### src/rtl/mem_arb_pkg.sv
// Shared types and constants for the two-port memory arbiter.
package mem_arb_pkg;

  typedef enum logic [1:0] {
    IDLE  = 2'd0,
    ISSUE = 2'd1,
    WAIT  = 2'd2,
    DONE  = 2'd3
  } state_t;

  localparam logic OP_READ  = 1'b0;
  localparam logic OP_WRITE = 1'b1;

  localparam int ADDR_W = 3;
  localparam int DATA_W = 8;
  localparam int CNT_W  = 4;

endpackage

### src/rtl/mem_arbiter_rr_arb2.sv
// Two-input grant picker holding the last_gnt history.
// With MEM_ARB_FIXED_PRIO_EN defined, port 0 always wins and no history is kept.
module rr_arb2 (
  input  logic clk,
  input  logic rst_n,
  input  logic req0,
  input  logic req1,
  input  logic upd,
  input  logic upd_port,
  output logic gnt_port,
  output logic gnt_valid
);

`ifdef MEM_ARB_FIXED_PRIO_EN
  logic unused_s;
  assign unused_s = ^{clk, rst_n, upd, upd_port};

  // Port 0 wins whenever it is requesting
  always_comb begin
    gnt_port = 1'b0;
    if (req0) begin
      gnt_port = 1'b0;
    end else if (req1) begin
      gnt_port = 1'b1;
    end else begin
      gnt_port = 1'b0;
    end
  end
`else
  logic last_gnt_r;

  // Remember the port served most recently; port 1 after reset so port 0 wins first
  always_ff @(posedge clk) begin
    if (!rst_n) begin
      last_gnt_r <= 1'b1;
    end else if (upd) begin
      last_gnt_r <= upd_port;
    end else begin
      last_gnt_r <= last_gnt_r;
    end
  end

  // On contention the port that was not served last wins
  always_comb begin
    gnt_port = 1'b0;
    if (req0 && req1) begin
      gnt_port = ~last_gnt_r;
    end else if (req1) begin
      gnt_port = 1'b1;
    end else begin
      gnt_port = 1'b0;
    end
  end
`endif

  assign gnt_valid = req0 | req1;

endmodule

### src/rtl/mem_arbiter.sv
// Two-port arbiter and issue/wait/capture sequencer for the 8x8 memory.
// Arbitration is round-robin unless MEM_ARB_FIXED_PRIO_EN is defined (fixed priority, port 0).
module mem_arbiter
  import mem_arb_pkg::*;
#(
  parameter int MEM_LAT = 2
) (
  input  logic              clk,
  input  logic              rst_n,
  input  logic              req0,
  input  logic              req1,
  input  logic              op0,
  input  logic              op1,
  input  logic [ADDR_W-1:0] addr0,
  input  logic [ADDR_W-1:0] addr1,
  input  logic [DATA_W-1:0] wdata0,
  input  logic [DATA_W-1:0] wdata1,
  output logic              ack0,
  output logic              ack1,
  output logic [DATA_W-1:0] rdata0,
  output logic [DATA_W-1:0] rdata1,
  output logic              busy,
  output logic [ADDR_W-1:0] m_adr,
  output logic              m_select,
  output logic              m_op,
  output logic [DATA_W-1:0] m_i,
  input  logic [DATA_W-1:0] m_o
);

  localparam logic [CNT_W-1:0] CNT_LOAD = CNT_W'(MEM_LAT - 1);
  localparam logic [CNT_W-1:0] CNT_ZERO = {CNT_W{1'b0}};
  localparam logic [CNT_W-1:0] CNT_ONE  = {{(CNT_W-1){1'b0}}, 1'b1};

  state_t            state_r, state_nx_s;
  logic [CNT_W-1:0]  cnt_r;
  logic              gnt_port_r;
  logic              arb_port_s, arb_valid_s;
  logic              sel_op_s;
  logic [ADDR_W-1:0] sel_adr_s;
  logic [DATA_W-1:0] sel_dat_s;
  logic              m_select_r, m_op_r, ack0_r, ack1_r, busy_r;
  logic [ADDR_W-1:0] m_adr_r;
  logic [DATA_W-1:0] m_i_r, rdata0_r, rdata1_r;

  rr_arb2 u_arb (
    .clk       (clk),
    .rst_n     (rst_n),
    .req0      (req0),
    .req1      (req1),
    .upd       (state_r == DONE),
    .upd_port  (gnt_port_r),
    .gnt_port  (arb_port_s),
    .gnt_valid (arb_valid_s)
  );

  // Route the winning requester's operands toward the memory-side registers
  always_comb begin
    sel_op_s  = OP_READ;
    sel_adr_s = {ADDR_W{1'b0}};
    sel_dat_s = {DATA_W{1'b0}};
    if (arb_port_s) begin
      sel_op_s  = op1;
      sel_adr_s = addr1;
      sel_dat_s = wdata1;
    end else begin
      sel_op_s  = op0;
      sel_adr_s = addr0;
      sel_dat_s = wdata0;
    end
  end

  // Sequencer next-state logic
  always_comb begin
    state_nx_s = state_r;
    case (state_r)
      IDLE:    state_nx_s = arb_valid_s ? ISSUE : IDLE;
      ISSUE:   state_nx_s = WAIT;
      WAIT:    state_nx_s = (cnt_r == CNT_ZERO) ? DONE : WAIT;
      DONE:    state_nx_s = IDLE;
      default: state_nx_s = IDLE;
    endcase
  end

  // State, counter and all registered outputs; strobes are derived from the next state
  always_ff @(posedge clk) begin
    if (!rst_n) begin
      state_r    <= IDLE;
      cnt_r      <= CNT_ZERO;
      gnt_port_r <= 1'b0;
      m_select_r <= 1'b0;
      m_op_r     <= OP_READ;
      m_adr_r    <= {ADDR_W{1'b0}};
      m_i_r      <= {DATA_W{1'b0}};
      ack0_r     <= 1'b0;
      ack1_r     <= 1'b0;
      busy_r     <= 1'b0;
      rdata0_r   <= {DATA_W{1'b0}};
      rdata1_r   <= {DATA_W{1'b0}};
    end else begin
      state_r    <= state_nx_s;
      m_select_r <= (state_nx_s == ISSUE);
      ack0_r     <= (state_nx_s == DONE) && !gnt_port_r;
      ack1_r     <= (state_nx_s == DONE) && gnt_port_r;
      busy_r     <= (state_nx_s != IDLE);
      case (state_r)
        IDLE: begin
          if (arb_valid_s) begin
            gnt_port_r <= arb_port_s;
            m_op_r     <= sel_op_s;
            m_adr_r    <= sel_adr_s;
            m_i_r      <= sel_dat_s;
          end
        end
        ISSUE: cnt_r <= CNT_LOAD;
        WAIT: begin
          if (cnt_r != CNT_ZERO) begin
            cnt_r <= cnt_r - CNT_ONE;
          end
        end
        DONE: begin
          if (m_op_r == OP_READ) begin
            if (gnt_port_r) begin
              rdata1_r <= m_o;
            end else begin
              rdata0_r <= m_o;
            end
          end
        end
        default: cnt_r <= CNT_ZERO;
      endcase
    end
  end

  assign ack0     = ack0_r;
  assign ack1     = ack1_r;
  assign rdata0   = rdata0_r;
  assign rdata1   = rdata1_r;
  assign busy     = busy_r;
  assign m_adr    = m_adr_r;
  assign m_select = m_select_r;
  assign m_op     = m_op_r;
  assign m_i      = m_i_r;

endmodule

### config.mk
export PLATFORM = ihp-sg13g2
export DESIGN_NAME = mem_arbiter
export DESIGN_NICKNAME = d
export VERILOG_FILES = /design/src/rtl/mem_arb_pkg.sv /design/src/rtl/mem_arbiter_rr_arb2.sv /design/src/rtl/mem_arbiter.sv
export SDC_FILE = /design/constraint.sdc
export NUM_CORES = 1
export LEC_CHECK = 0
export BUFFER_PORTS_ARGS = -buffer_cell sg13g2_buf_2
export CELL_PAD_IN_SITES_DETAIL_PLACEMENT = 2
export CELL_PAD_IN_SITES_GLOBAL_PLACEMENT = 2
export CORE_MARGIN = 20
export CORE_UTILIZATION = 32
export CTS_CLUSTER_SIZE = 7
export DETAILED_ROUTE_END_ITERATION = 10
export PLACE_DENSITY = 0.79
export SYNTH_ARGS = -nofsm -noshare
export SYNTH_HDL_FRONTEND = slang
export SYNTH_HIERARCHICAL = 1
export SYNTH_SLANG_ARGS = --single-unit
### constraint.sdc
create_clock -name clk -period 1.2 [get_ports clk]
set_input_delay 0.06 -clock clk [delete_from_list [all_inputs] [get_ports clk]]
set_output_delay 0.06 -clock clk [all_outputs]
set_load 0.01 [all_outputs]
# After elaboration in Yosys (flattened, before gate mapping)
# Index checks and enable logic that the tools add are counted.
# W data, S select, Z words.
# word_totals
regBits	40
input_bits	36
out_inout_bits	32
word_cells	47
# op_classes
add_sub_neg	1
n_eq_ne	6
n_mux	10
bitwise	4
reduce_logical	13
# ops
op	count
$mux W8	1
$pmux W2 S4	1
$pmux W4 S2	1
$eq A2 B2 Y1 const B	3
$reduce_and A3 Y1	2
$mux W1	5
$eq A2 B1 Y1 const B	2
$logic_not A4 Y1	1
$mux W4	1
$reduce_and A2 Y1	2
$reduce_bool A2 Y1	2
$reduce_bool A4 Y1	1
$sub A4 B1 Y4 const B	1
$logic_and A1 B1 Y1	3
$mux W3	1
$not A1 Y1	3
$logic_not A2 Y1	1
$ne A2 B2 Y1 const B	1
$logic_not A1 Y1	1
$or A1 B1 Y1	1

# Depth between registers and ports, before layout
# Gate-level depths: netlist of the first run.
# logic_depth
depth_word	5
ltp_mapped	8
mapped_depth_nobuf	6

# By module
# The synthesis of the first run kept the hierarchy.
# modules_own_cells
module	n_inst	cells_per_inst	area_each_um2	seq_area_each_um2
mem_arbiter	1	204	3412.8	1910.6
rr_arb2	1	8	105.2	49.0

# Least setup slack after synthesis of the first run
# Ideal clock, no wire load.
# synth_path
kind	register -> register
start	reg state_r[1]
end	reg rdata0_r[5], in the netlist rdata0[5]
setup_time_ps	128
t_arrival_ps	739
required_ps	1072
setup_slack_ps	333
path_stages_with_launch	6
n_path_buf	1
synth_period_minus_slack_ps	867
path_cell_list	dfrbpq_1 -> nand2_2 -> nor3_2 -> buf_8 -> nand2b_1 -> a21oi_1
# synth_via
elab_chain_len	2
# synth_rtl
element	line	text
start, declared	mem_arbiter.sv:34	state_t state_r, state_nx_s;
start signal, assigned	mem_arbiter.sv:100	state_r <= state_nx_s;
$eq A2 B2 Y1	mem_arbiter.sv:105	case (state_r)
$reduce_and A3 Y1 (no line)	--	
end signal, assigned	mem_arbiter.sv:97	rdata0_r <= {DATA_W{1'b0}};
end signal, assigned	mem_arbiter.sv:125	rdata0_r <= m_o;
end, declared	mem_arbiter.sv:43	logic [DATA_W-1:0] m_i_r, rdata0_r, rdata1_r;
# No other way between the ends.
# A chain may end at the register's enable or synchronous reset.

# Worst setup path in the final report of the first run
# layout_path
start	reg state_r[0]
end	reg rdata0_r[0], in the netlist rdata0[0]
# Same word-level chain as after synthesis.

==> results of run 1 <==
==> power by group <==
part	switching, mW	total (mW)	internal, mW
combinational	0.210	0.420	0.210
clock	0.294	0.569	0.275
sequential	0.0436	1.97	1.93
total	0.547	2.96	2.41
==> through the flow <==
step                      cells  worst slack [ns]  utilization (%)
after global routing        337            0.0466             43.6
final                       337             0.140             43.6
after CTS                   336            0.0868             43.4
after global placement      325             0.114             41.8
after detailed placement    325             0.108             41.8
after floorplan             250             0.333                -
==> flip-flops by register name, summed over array words and instances (netlist names) <==
register,count
ack0,1
ack1,1
busy,1
cnt_r,4
gnt_port_r,1
m_adr,3
m_i,8
m_op,1
m_select,1
rdata0,8
rdata1,8
state_r,2
u_arb/last_gnt_r,1
==> timing repair <==
action | CTS | global route
hold endpoints to repair | 3 | 1
gates resized for setup | 0 | 1
hold buffers | 2 | 1
setup endpoints to repair | 0 | 2
==> cells in the final DEF (no fill, tap or decap), drive strengths merged, types with 13 or more instances in the layout <==
cell type	netlist	layout
nand2	22	22
nand2b	22	22
and2	14	14
dfrbpq	40	40
nor2	16	16
nor2b	13	13
a21oi	36	36
buf	11	95
tiehi	2	40
nor3	15	15
==> kinds of logic (layout without fill, tap and decap cells) <==
family,after synthesis,in the layout
other,2,40
AOI/OAI and AO/OA,40,40
and+or+nand+nor,112,112
buffers and inverters,18,105
DFF,40,40
==> path summary, 6_finish.rpt <==
kind         cells after the start                     end                   start  slack [ns]
max                              5  rdata0[0]$_SDFFE_PN0P_   state_r[0]$_SDFF_PN0_        0.14
min                              3  rdata0[3]$_SDFFE_PN0P_                  m_o[3]        0.02
max reg2reg                      5  rdata0[0]$_SDFFE_PN0P_   state_r[0]$_SDFF_PN0_        0.14
min reg2reg                      2  rdata1[5]$_SDFFE_PN0P_  rdata1[5]$_SDFFE_PN0P_        0.31
==> critical path: stages, from the launching register on <==
cell and delay, ns:
dfrbpq_1 0.27, nand2_2 0.10, nor3_2 0.23, buf_4 0.19
nand2b_1 0.09, a21oi_1 0.07
==> cell type report <==
type	instances	area, um2	area share, %
timing repair buffer	89	858	18.4
multi-input combinational	152	1380	29.6
inverter	7	38.1	0.819
clock buffer	9	131	2.81
tie	40	290	6.24
sequential	40	1960	42.1
==> layer usage <==
layer / vias up / wire length, um / global-route usage [%]
Metal4: 0 / 0 / 0
Metal2: 721 / 4860 / 14.4
Metal1: 935 / - / -
Metal5: - / 0 / 0
Metal3: 0 / 3390 / 8.27
==> flow_summary.ini, run 1 <==
[yosys]
yosys-top-cells-count = 40 x dfrbpq_1, 33 x a21oi_1, 22 x nand2b_1
yosys_most_used_dff = dfrbpq_1
synth_area_mm2 = 0.00352
synth_seq_area_share_pct = 55.7
synth_top_cell_by_area = dfrbpq_1
muxShareOfSynthArea_pct = 0
synthCells = 212
yosysMostFrequentCell = dfrbpq_1
ys_ff_latch = 40
synth_top_area_share_pct = 55.7
synth-simple-area-share_pct = 28.0
ys_top_cells_by_area = dfrbpq_1 56%, a21oi_1 8.5%, nand2b_1 5.7%, nand2_1 4.3%, and2_1 3.6%
yosys.cell_types.count = 22
synth_compound_area_share_pct = 10.9
synth_xor_area_share_pct = 0
syn_area_per_cell_um2 = 16.6
ys_warn_count = 4
synth_comb_area_leader = simple AND/OR/NAND/NOR gates

[cells_and_area]
layout.nets = 375
area_growth_pct = 32.2
drive_gt1_share_pct = 26.7
num_antenna_cells = 0
num-fill-cells = 749
fin_area_mm2 = 0.00465

[pwr]
vdd_drop_max_mv = 5.55
p_total_mw = 2.96
p_leak_nw = 383
p_per_area_mw_per_mm2 = 636

[grt]
grt_max_degree = 9
first_global_vias = 1917
antenna_found_initial = 0
grt_overflow = 0
grt_pass1_wl_um = 12600
track_usage_pct = 5.48

[worst_setup_path]
worstPathArrival_ns = 1.17
path_class = reg -> reg
crit_required_ns = 1.31
endpoint_kind = flop
cp_max_fo = 8
startpoint_type = flop

[clock_tree]
postCtsSetupBuffers = 0
clock_path_buffers = 2
clkLatencyLatePin_ns = 0.23
root_buffer = buf_4
cts_tree = built
cts_max_level = 3
clock_sinks = 40
cts_buffers = 9
clk_pin_slew_worst_paths_ns = 0.05

[sta]
worst_hold_slack_ns = 0.0200
finalCritPeriodShare_pct = 88.3
setup-tns-final_ns = 0
final_hold_viol_count = 0
fin_crit_ns = 1.06
fmax_ghz = 0.943
setup_viol = 0
rsz0062_at_grt = false
drv_slew = 0
worstMarginPinSlew_ns = 0.299
clock_skew_ns = 0.00590
slew_headroom_pct = 88.1
drv_fanout = 0

[floorplan]
rows = 27
fp.dieArea_mm2 = 0.0210
floorplan.tapcells = 0
initial_core_util_pct = 32.9
core_mm2 = 0.0107
die_x_um = 145
io_pins = 68
die_height_um = 145

[drt]
routed_wl_um = 8250
routedWlPerCell_um = 24.5
post_drt_via_cell_ratio = 4.91
ant_nets = 0
drtPass1Iterations = 4
vias = 1656
drc = 0
drtIter0Drc = 36

[placement]
dpl-instance-area_mm2 = 0.00447
portBuffers = 67
dpl.hpwl_um = 6760
place.gp.congestion = 0.537

[hold_path]
hp-class = in -> reg

[status]
run_status = completed

[flow_run]
cap_violations = 0
No activity file was read; power rests on OpenSTA's default activity.
==> run 2, diff against run 1 <==
- ABC_CLOCK_PERIOD_IN_PS: unset -> 1200
- CELL_PAD_IN_SITES_DETAIL_PLACEMENT: 2 -> unset
- CELL_PAD_IN_SITES_GLOBAL_PLACEMENT: 2 -> unset
- CORE_UTILIZATION: 32 -> 35
- PLACE_DENSITY: 0.79 -> 0.58
==> run 2 against run 1 <==
Die area decreased by 6.2%. Core utilization increased by 5.8 points. Global-route usage decreased by 0.37 points. Flip-flop and latch count unchanged. Fmax increased by 4.9%. Non-clock buffer count increased by 4. Critical path depth increased by 1. Final cell count increased by 1.2%. Worst setup slack improved by 0.050 ns. Total power decreased by 1.2%. Largest power group unchanged.
==> flow_summary.ini, run 2 (synthesis results as in run 1) <==
[worst_setup_path]
reg2reg_depth = 6
path_class = reg -> reg
timing.rr.start = state_r[0]$_SDFF_PN0_
r2r_end = rdata1[6]$_SDFFE_PN0P_
startpoint_type = flop
crit_required_ns = 1.30
endpoint_kind = flop
cp_max_fo = 8
r2r_setup_slack_ns = 0.19
worstPathArrival_ns = 1.11

[pwr]
p_per_area_mw_per_mm2 = 628
p_total_mw = 2.92
p_leak_nw = 312
vdd_drop_max_mv = 4.63

[clock_tree]
holdBufCountCts = 3
cts_resized = 0
cts_max_level = 3
cts_buffers = 9
clk_pin_slew_worst_paths_ns = 0.04
clock_path_buffers = 2
postCtsSetupBuffers = 0
clkLatencyLatePin_ns = 0.23
cts_tree = built
root_buffer = buf_4
clock_sinks = 40

[placement]
dpl.hpwl_um = 5690
place.gp.congestion = 0.531
place_worst_setup_slack_ns = 0.199
dpl-instance-area_mm2 = 0.00446
portBuffers = 67
dp.cells = 328

[grt]
grt_most_used_layer = Metal2
track_usage_pct = 5.10
use_metal4_pct = 0
grtUsagemetal2_pct = 12.8
antenna_found_initial = 0
grt_max_degree = 9
use_metal3_pct = 8.15
grt_pass1_wl_um = 10900
grt_overflow = 0
first_global_vias = 1746

[floorplan]
io_pins = 68
die_height_um = 140
rows = 25
core_mm2 = 0.00943
floorplan.tapcells = 0
die_x_um = 140
fp.dieArea_mm2 = 0.0197
initial_core_util_pct = 37.3

[cells_and_area]
area_growth_pct = 32.4
stdcell_count = 341
num_antenna_cells = 0
drive_gt1_share_pct = 25.8
layout.nets = 379
layout_common_cells = 69 x buf_2, 40 x dfrbpq_1, 40 x tiehi
fin_area_mm2 = 0.00466
final_util_pct = 49.4
final_common_cell = buf_2

[sta]
fin_ws_ns = 0.190
setup-tns-final_ns = 0
drv_fanout = 0
final_hold_viol_count = 0
drv_slew = 0
fin_crit_ns = 1.01
setup_viol = 0
rsz0062_at_grt = false
worst_hold_slack_ns = 0.0194
worstMarginPinSlew_ns = 0.197
clock_skew_ns = 0.00372
fmax_ghz = 0.990
finalCritPeriodShare_pct = 84.2
slew_headroom_pct = 92.1

[flow_run]
cap_violations = 0

[hold_path]
min_path_cells = 3
worstHoldEndpoint = rdata1[0]$_SDFFE_PN0P_
hp-class = in -> reg
hp-start = m_o[0]

[status]
run_status = completed

[drt]
routed_wl_um = 7020
post_drt_via_cell_ratio = 4.76
drc = 0
routedWlPerCell_um = 20.6
drtIter0Drc = 63
ant_nets = 0
vias = 1624
drtPass1Iterations = 4
[run 2: cell count changes in the layout (fill, tap and decap cells not counted)]
cell / previous run / this run
dlygate4sd3_1: 3 / 4
nand2b_1: 21 / 22
buf_2: 67 / 69
nand2b_2: 1 / 0
buf_4: 11 / 9
buf_1: 14 / 18
buf_8: 3 / 2
[run 2: how the worst max path moves through the flow]
stage / slack, ns / to / from / depth (start not counted)
5_1_grt: 0.1 / rdata1[6]$_SDFFE_PN0P_ / state_r[0]$_SDFF_PN0_ / 6
2_1_floorplan: 0.33 / rdata0[5]$_SDFFE_PN0P_ / state_r[1]$_SDFF_PN0_ / 5
3_3_place_gp: 0.25 / m_op$_SDFFE_PN0P_ / u_arb/last_gnt_r$_SDFFE_PN1P_ / 6
4_1_cts: 0.19 / rdata1[6]$_SDFFE_PN0P_ / state_r[0]$_SDFF_PN0_ / 6
3_5_place_dp: 0.20 / rdata1[6]$_SDFFE_PN0P_ / state_r[0]$_SDFF_PN0_ / 6
6_report: 0.19 / rdata1[6]$_SDFFE_PN0P_ / state_r[0]$_SDFF_PN0_ / 6
[run 2: routing by layer]
metal | routed length (um) | share of wire (%) | vias to the layer above
Metal5 | 0 | 0 | -
Metal4 | 44 | 0.63 | 0
Metal3 | 3040 | 43 | 10
Metal2 | 3930 | 56 | 668
Metal1 | - | - | 946
[run 2: critical path, cell delays in order (launching register included)]
cell and delay, ns:
dfrbpq_1 0.27, nand2_2 0.10, nor3_2 0.16, buf_8 0.13
buf_2 0.09, nand2_1 0.07, a21oi_1 0.07
[run 2: area by class of cell]
cell class	instances	area [um2]
timing repair buffer	93	869
clock buffer	9	131
multi-input combinational	152	1370
sequential	40	1960
fill	590	4780
inverter	7	38.1
tie	40	290
[run 2: power by group]
part           switching (mW)  total, mW  internal [mW]
logic                   0.197      0.388          0.191
clock network           0.293      0.568          0.275
registers              0.0415       1.97           1.93
total                   0.531       2.92           2.39
==> run 3, diff against run 2 <==
- ABC_AREA: unset -> 1
- ABC_CLOCK_PERIOD_IN_PS: 1200 -> 800
- PLACE_DENSITY: 0.58 -> 0.6
- clock period: 1.2 -> 0.8 ns (I/O delays scaled with it)
==> run 3 against run 2 <==
The run now ends with setup timing unresolved. Final cell count is 9.7% higher. First-iteration DRC count is 62% higher. Critical path depth is 2 higher. Highest routed layer unchanged. Sequential share of layout area is 3.7 points lower. Count of clock-buffer cells in the layout is 7 higher. Combinational power grew to 2.9 times the previous value. Via count is 9.5% higher. Flip-flop and latch count stayed put. Synthesized cell count is 7.1% lower.
==> flow_summary.ini, run 3 <==
[worst_setup_path]
crit_required_ns = 0.91
endpoint_kind = flop
crit_chain = inv_4, buf_1, buf_8, nor2_2, buf_1, nand3_1, nor2b_1, nor2_1
path_class = reg -> reg
timing.rr.start = state_r[1]$_SDFF_PN0_
worst_path_most_repeated_cell = buf_1
r2r_end = cnt_r[2]$_SDFFE_PN0P_
reg2reg_depth = 8
cp_max_fo = 4
slowest_delay_ns = 0.21
worstPathArrival_ns = 1.02
startpoint_type = flop
crit_slowest_cell = dfrbpq_2
r2r_setup_slack_ns = -0.11

[floorplan]
core_mm2 = 0.00921
initial_core_util_pct = 36.2
fp.dieArea_mm2 = 0.0189
floorplan.tapcells = 0
die_x_um = 138
rows = 25
io_pins = 68
die_height_um = 138

[hold_path]
hp-start = wdata1[6]
min_path_cells = 3
worstHoldEndpoint = m_i[6]$_SDFFE_PN0P_
hp-class = in -> reg

[grt]
antenna_found_initial = 0
grt_pass1_wl_um = 11600
track_usage_pct = 5.58
grt_most_used_layer = Metal2
use_metal3_pct = 7.87
first_global_vias = 1810
use_metal4_pct = 0
grtUsagemetal2_pct = 15.4
grt_overflow = 0
grt_max_degree = 9

[sta]
setup-tns-final_ns = -1.44
fin_crit_ns = 0.908
final_hold_viol_count = 0
fmax_ghz = 1.10
finalCritPeriodShare_pct = 114
worst_hold_slack_ns = 0.0288
setup_viol = 33
slew_headroom_pct = 93.0
drv_fanout = 0
rsz0062_at_grt = true
clock_skew_ns = 0.00665
worstMarginPinSlew_ns = 0.175
fin_ws_ns = -0.108
drv_slew = 0

[pwr]
swShare_pct = 20.8
p_per_area_mw_per_mm2 = 1010
combPwrFrac_pct = 21.4
vdd_drop_max_mv = 10.2
p_clk_share_pct = 19.1
p_seq_share_pct = 59.5
p_leak_nw = 286
p_total_mw = 5.17
p_int_mw = 4.10
p_switching_mw = 1.08

[cells_and_area]
layout_common_cells = 75 x buf_2, 46 x buf_1, 43 x a21oi_1
stdcell_count = 374
final_util_pct = 55.6
area_growth_pct = 53.6
num-fill-cells = 535
layout.nets = 405
fin_area_mm2 = 0.00512
final_common_cell = buf_2
num_antenna_cells = 0
drive_gt1_share_pct = 31.6

[flow_run]
cap_violations = 0

[status]
failed_checks = setup timing
run_status = finished, violations left

[yosys]
synthCells = 197
ys_ff_latch = 40
synth_seq_area_share_pct = 58.8
synth_area_mm2 = 0.00333
synth_top_area_share_pct = 58.8
syn_area_per_cell_um2 = 16.9
yosys_most_used_dff = dfrbpq_1
yosysMostFrequentCell = a21oi_1
ys_warn_count = 4
yosys-top-cells-count = 46 x a21oi_1, 40 x dfrbpq_1, 29 x o21ai_1
yosys.cell_types.count = 19
synth_top_cell_by_area = dfrbpq_1
ys_top_cells_by_area = dfrbpq_1 59%, a21oi_1 13%, o21ai_1 7.9%, nor2b_1 3.5%, inv_1 3.3%

[placement]
dp.cells = 331
place.gp.congestion = 0.543
portBuffers = 67
dpl-instance-area_mm2 = 0.00448
place_worst_setup_slack_ns = -0.214
dpl.hpwl_um = 5620

[drt]
routed_wl_um = 7790
routedWlPerCell_um = 20.8
drc = 0
post_drt_via_cell_ratio = 4.75
vias = 1778
drtIter0Drc = 102
drtPass1Iterations = 4
ant_nets = 0

[clock_tree]
root_buffer = buf_4
clk_pin_slew_worst_paths_ns = 0.05
clock_path_buffers = 2
cts_max_level = 3
cts_buffers = 9
clock_sinks = 40
cts_tree = built
clkLatencyLatePin_ns = 0.23
[run 3: changes by cell type after synthesis, sizes merged]
cell and delta:
nand2 -6, inv +15, and2 -14, a21o -1
o21ai +27, nor3 -11, a21oi +10, nand2b -21
nand3 +2, nor2 -11, or2 -4, nor4 -1
[run 3: what timing repair did]
action	4_1_cts	5_1_grt
setup endpoints to repair	33	38
hold buffers	8	0
setup buffers	13	8
pin swaps	5	10
hold endpoints to repair	14	0
gates resized for setup	20	12
[run 3: cells by family after synthesis]
| group | synth area share, % |
|---|---|
| AOI/OAI and AO/OA | 20.7 |
| and+or+nand+nor | 12.0 |
| DFF | 58.8 |
| buffers and inverters | 8.05 |
| other | 0.435 |
[run 3: power by group through the flow]
stage               sequential [mW]  combinational [mW]  clock, mW
CTS                            3.08                1.04       1.02
detailed placement             3.10               0.826          0
floorplan                      3.14               0.370          0
global placement               3.10               0.809          0
global route                   3.09                1.22       1.09
finish                         3.08                1.11      0.987
[run 3: worst max-delay path by stage]
| stage | startpoint | endpoint | slack [ns] | depth (start not counted) |
|---|---|---|---|---|
| 3_3_place_gp | state_r[0]$_SDFF_PN0_ | cnt_r[1]$_SDFFE_PN0P_ | -0.04 | 7 |
| 5_1_grt | state_r[1]$_SDFF_PN0_ | cnt_r[2]$_SDFFE_PN0P_ | -0.16 | 8 |
| 4_1_cts | state_r[0]$_SDFF_PN0_ | rdata1[0]$_SDFFE_PN0P_ | -0.05 | 5 |
| 6_report | state_r[1]$_SDFF_PN0_ | cnt_r[2]$_SDFFE_PN0P_ | -0.11 | 8 |
| 3_5_place_dp | state_r[1]$_SDFF_PN0_ | m_i[5]$_SDFFE_PN0P_ | -0.21 | 7 |
| 2_1_floorplan | state_r[0]$_SDFF_PN0_ | rdata1[6]$_SDFFE_PN0P_ | -0.03 | 5 |
[run 3: area by class of cell]
class | instances | area, um2 | area share, %
sequential | 40 | 1960 | 38.3
timing repair buffer | 134 | 1410 | 27.6
multi-input combinational | 122 | 1140 | 22.3
tie | 40 | 290 | 5.67
clock buffer | 16 | 181 | 3.54
inverter | 22 | 134 | 2.62
[run 3: critical path, delay by kind of cell (launching register included)]
family | cells | cell delay, ns
simple gates | 4 | 0.31
buf+inv | 4 | 0.28
flops | 1 | 0.21
[run 3: metal layers]
metal / vias up / wire length (um)
Metal1: 996 / -
Metal2: 758 / 4680
Metal3: 24 / 2990
Metal4: 0 / 115
Metal5: - / 0
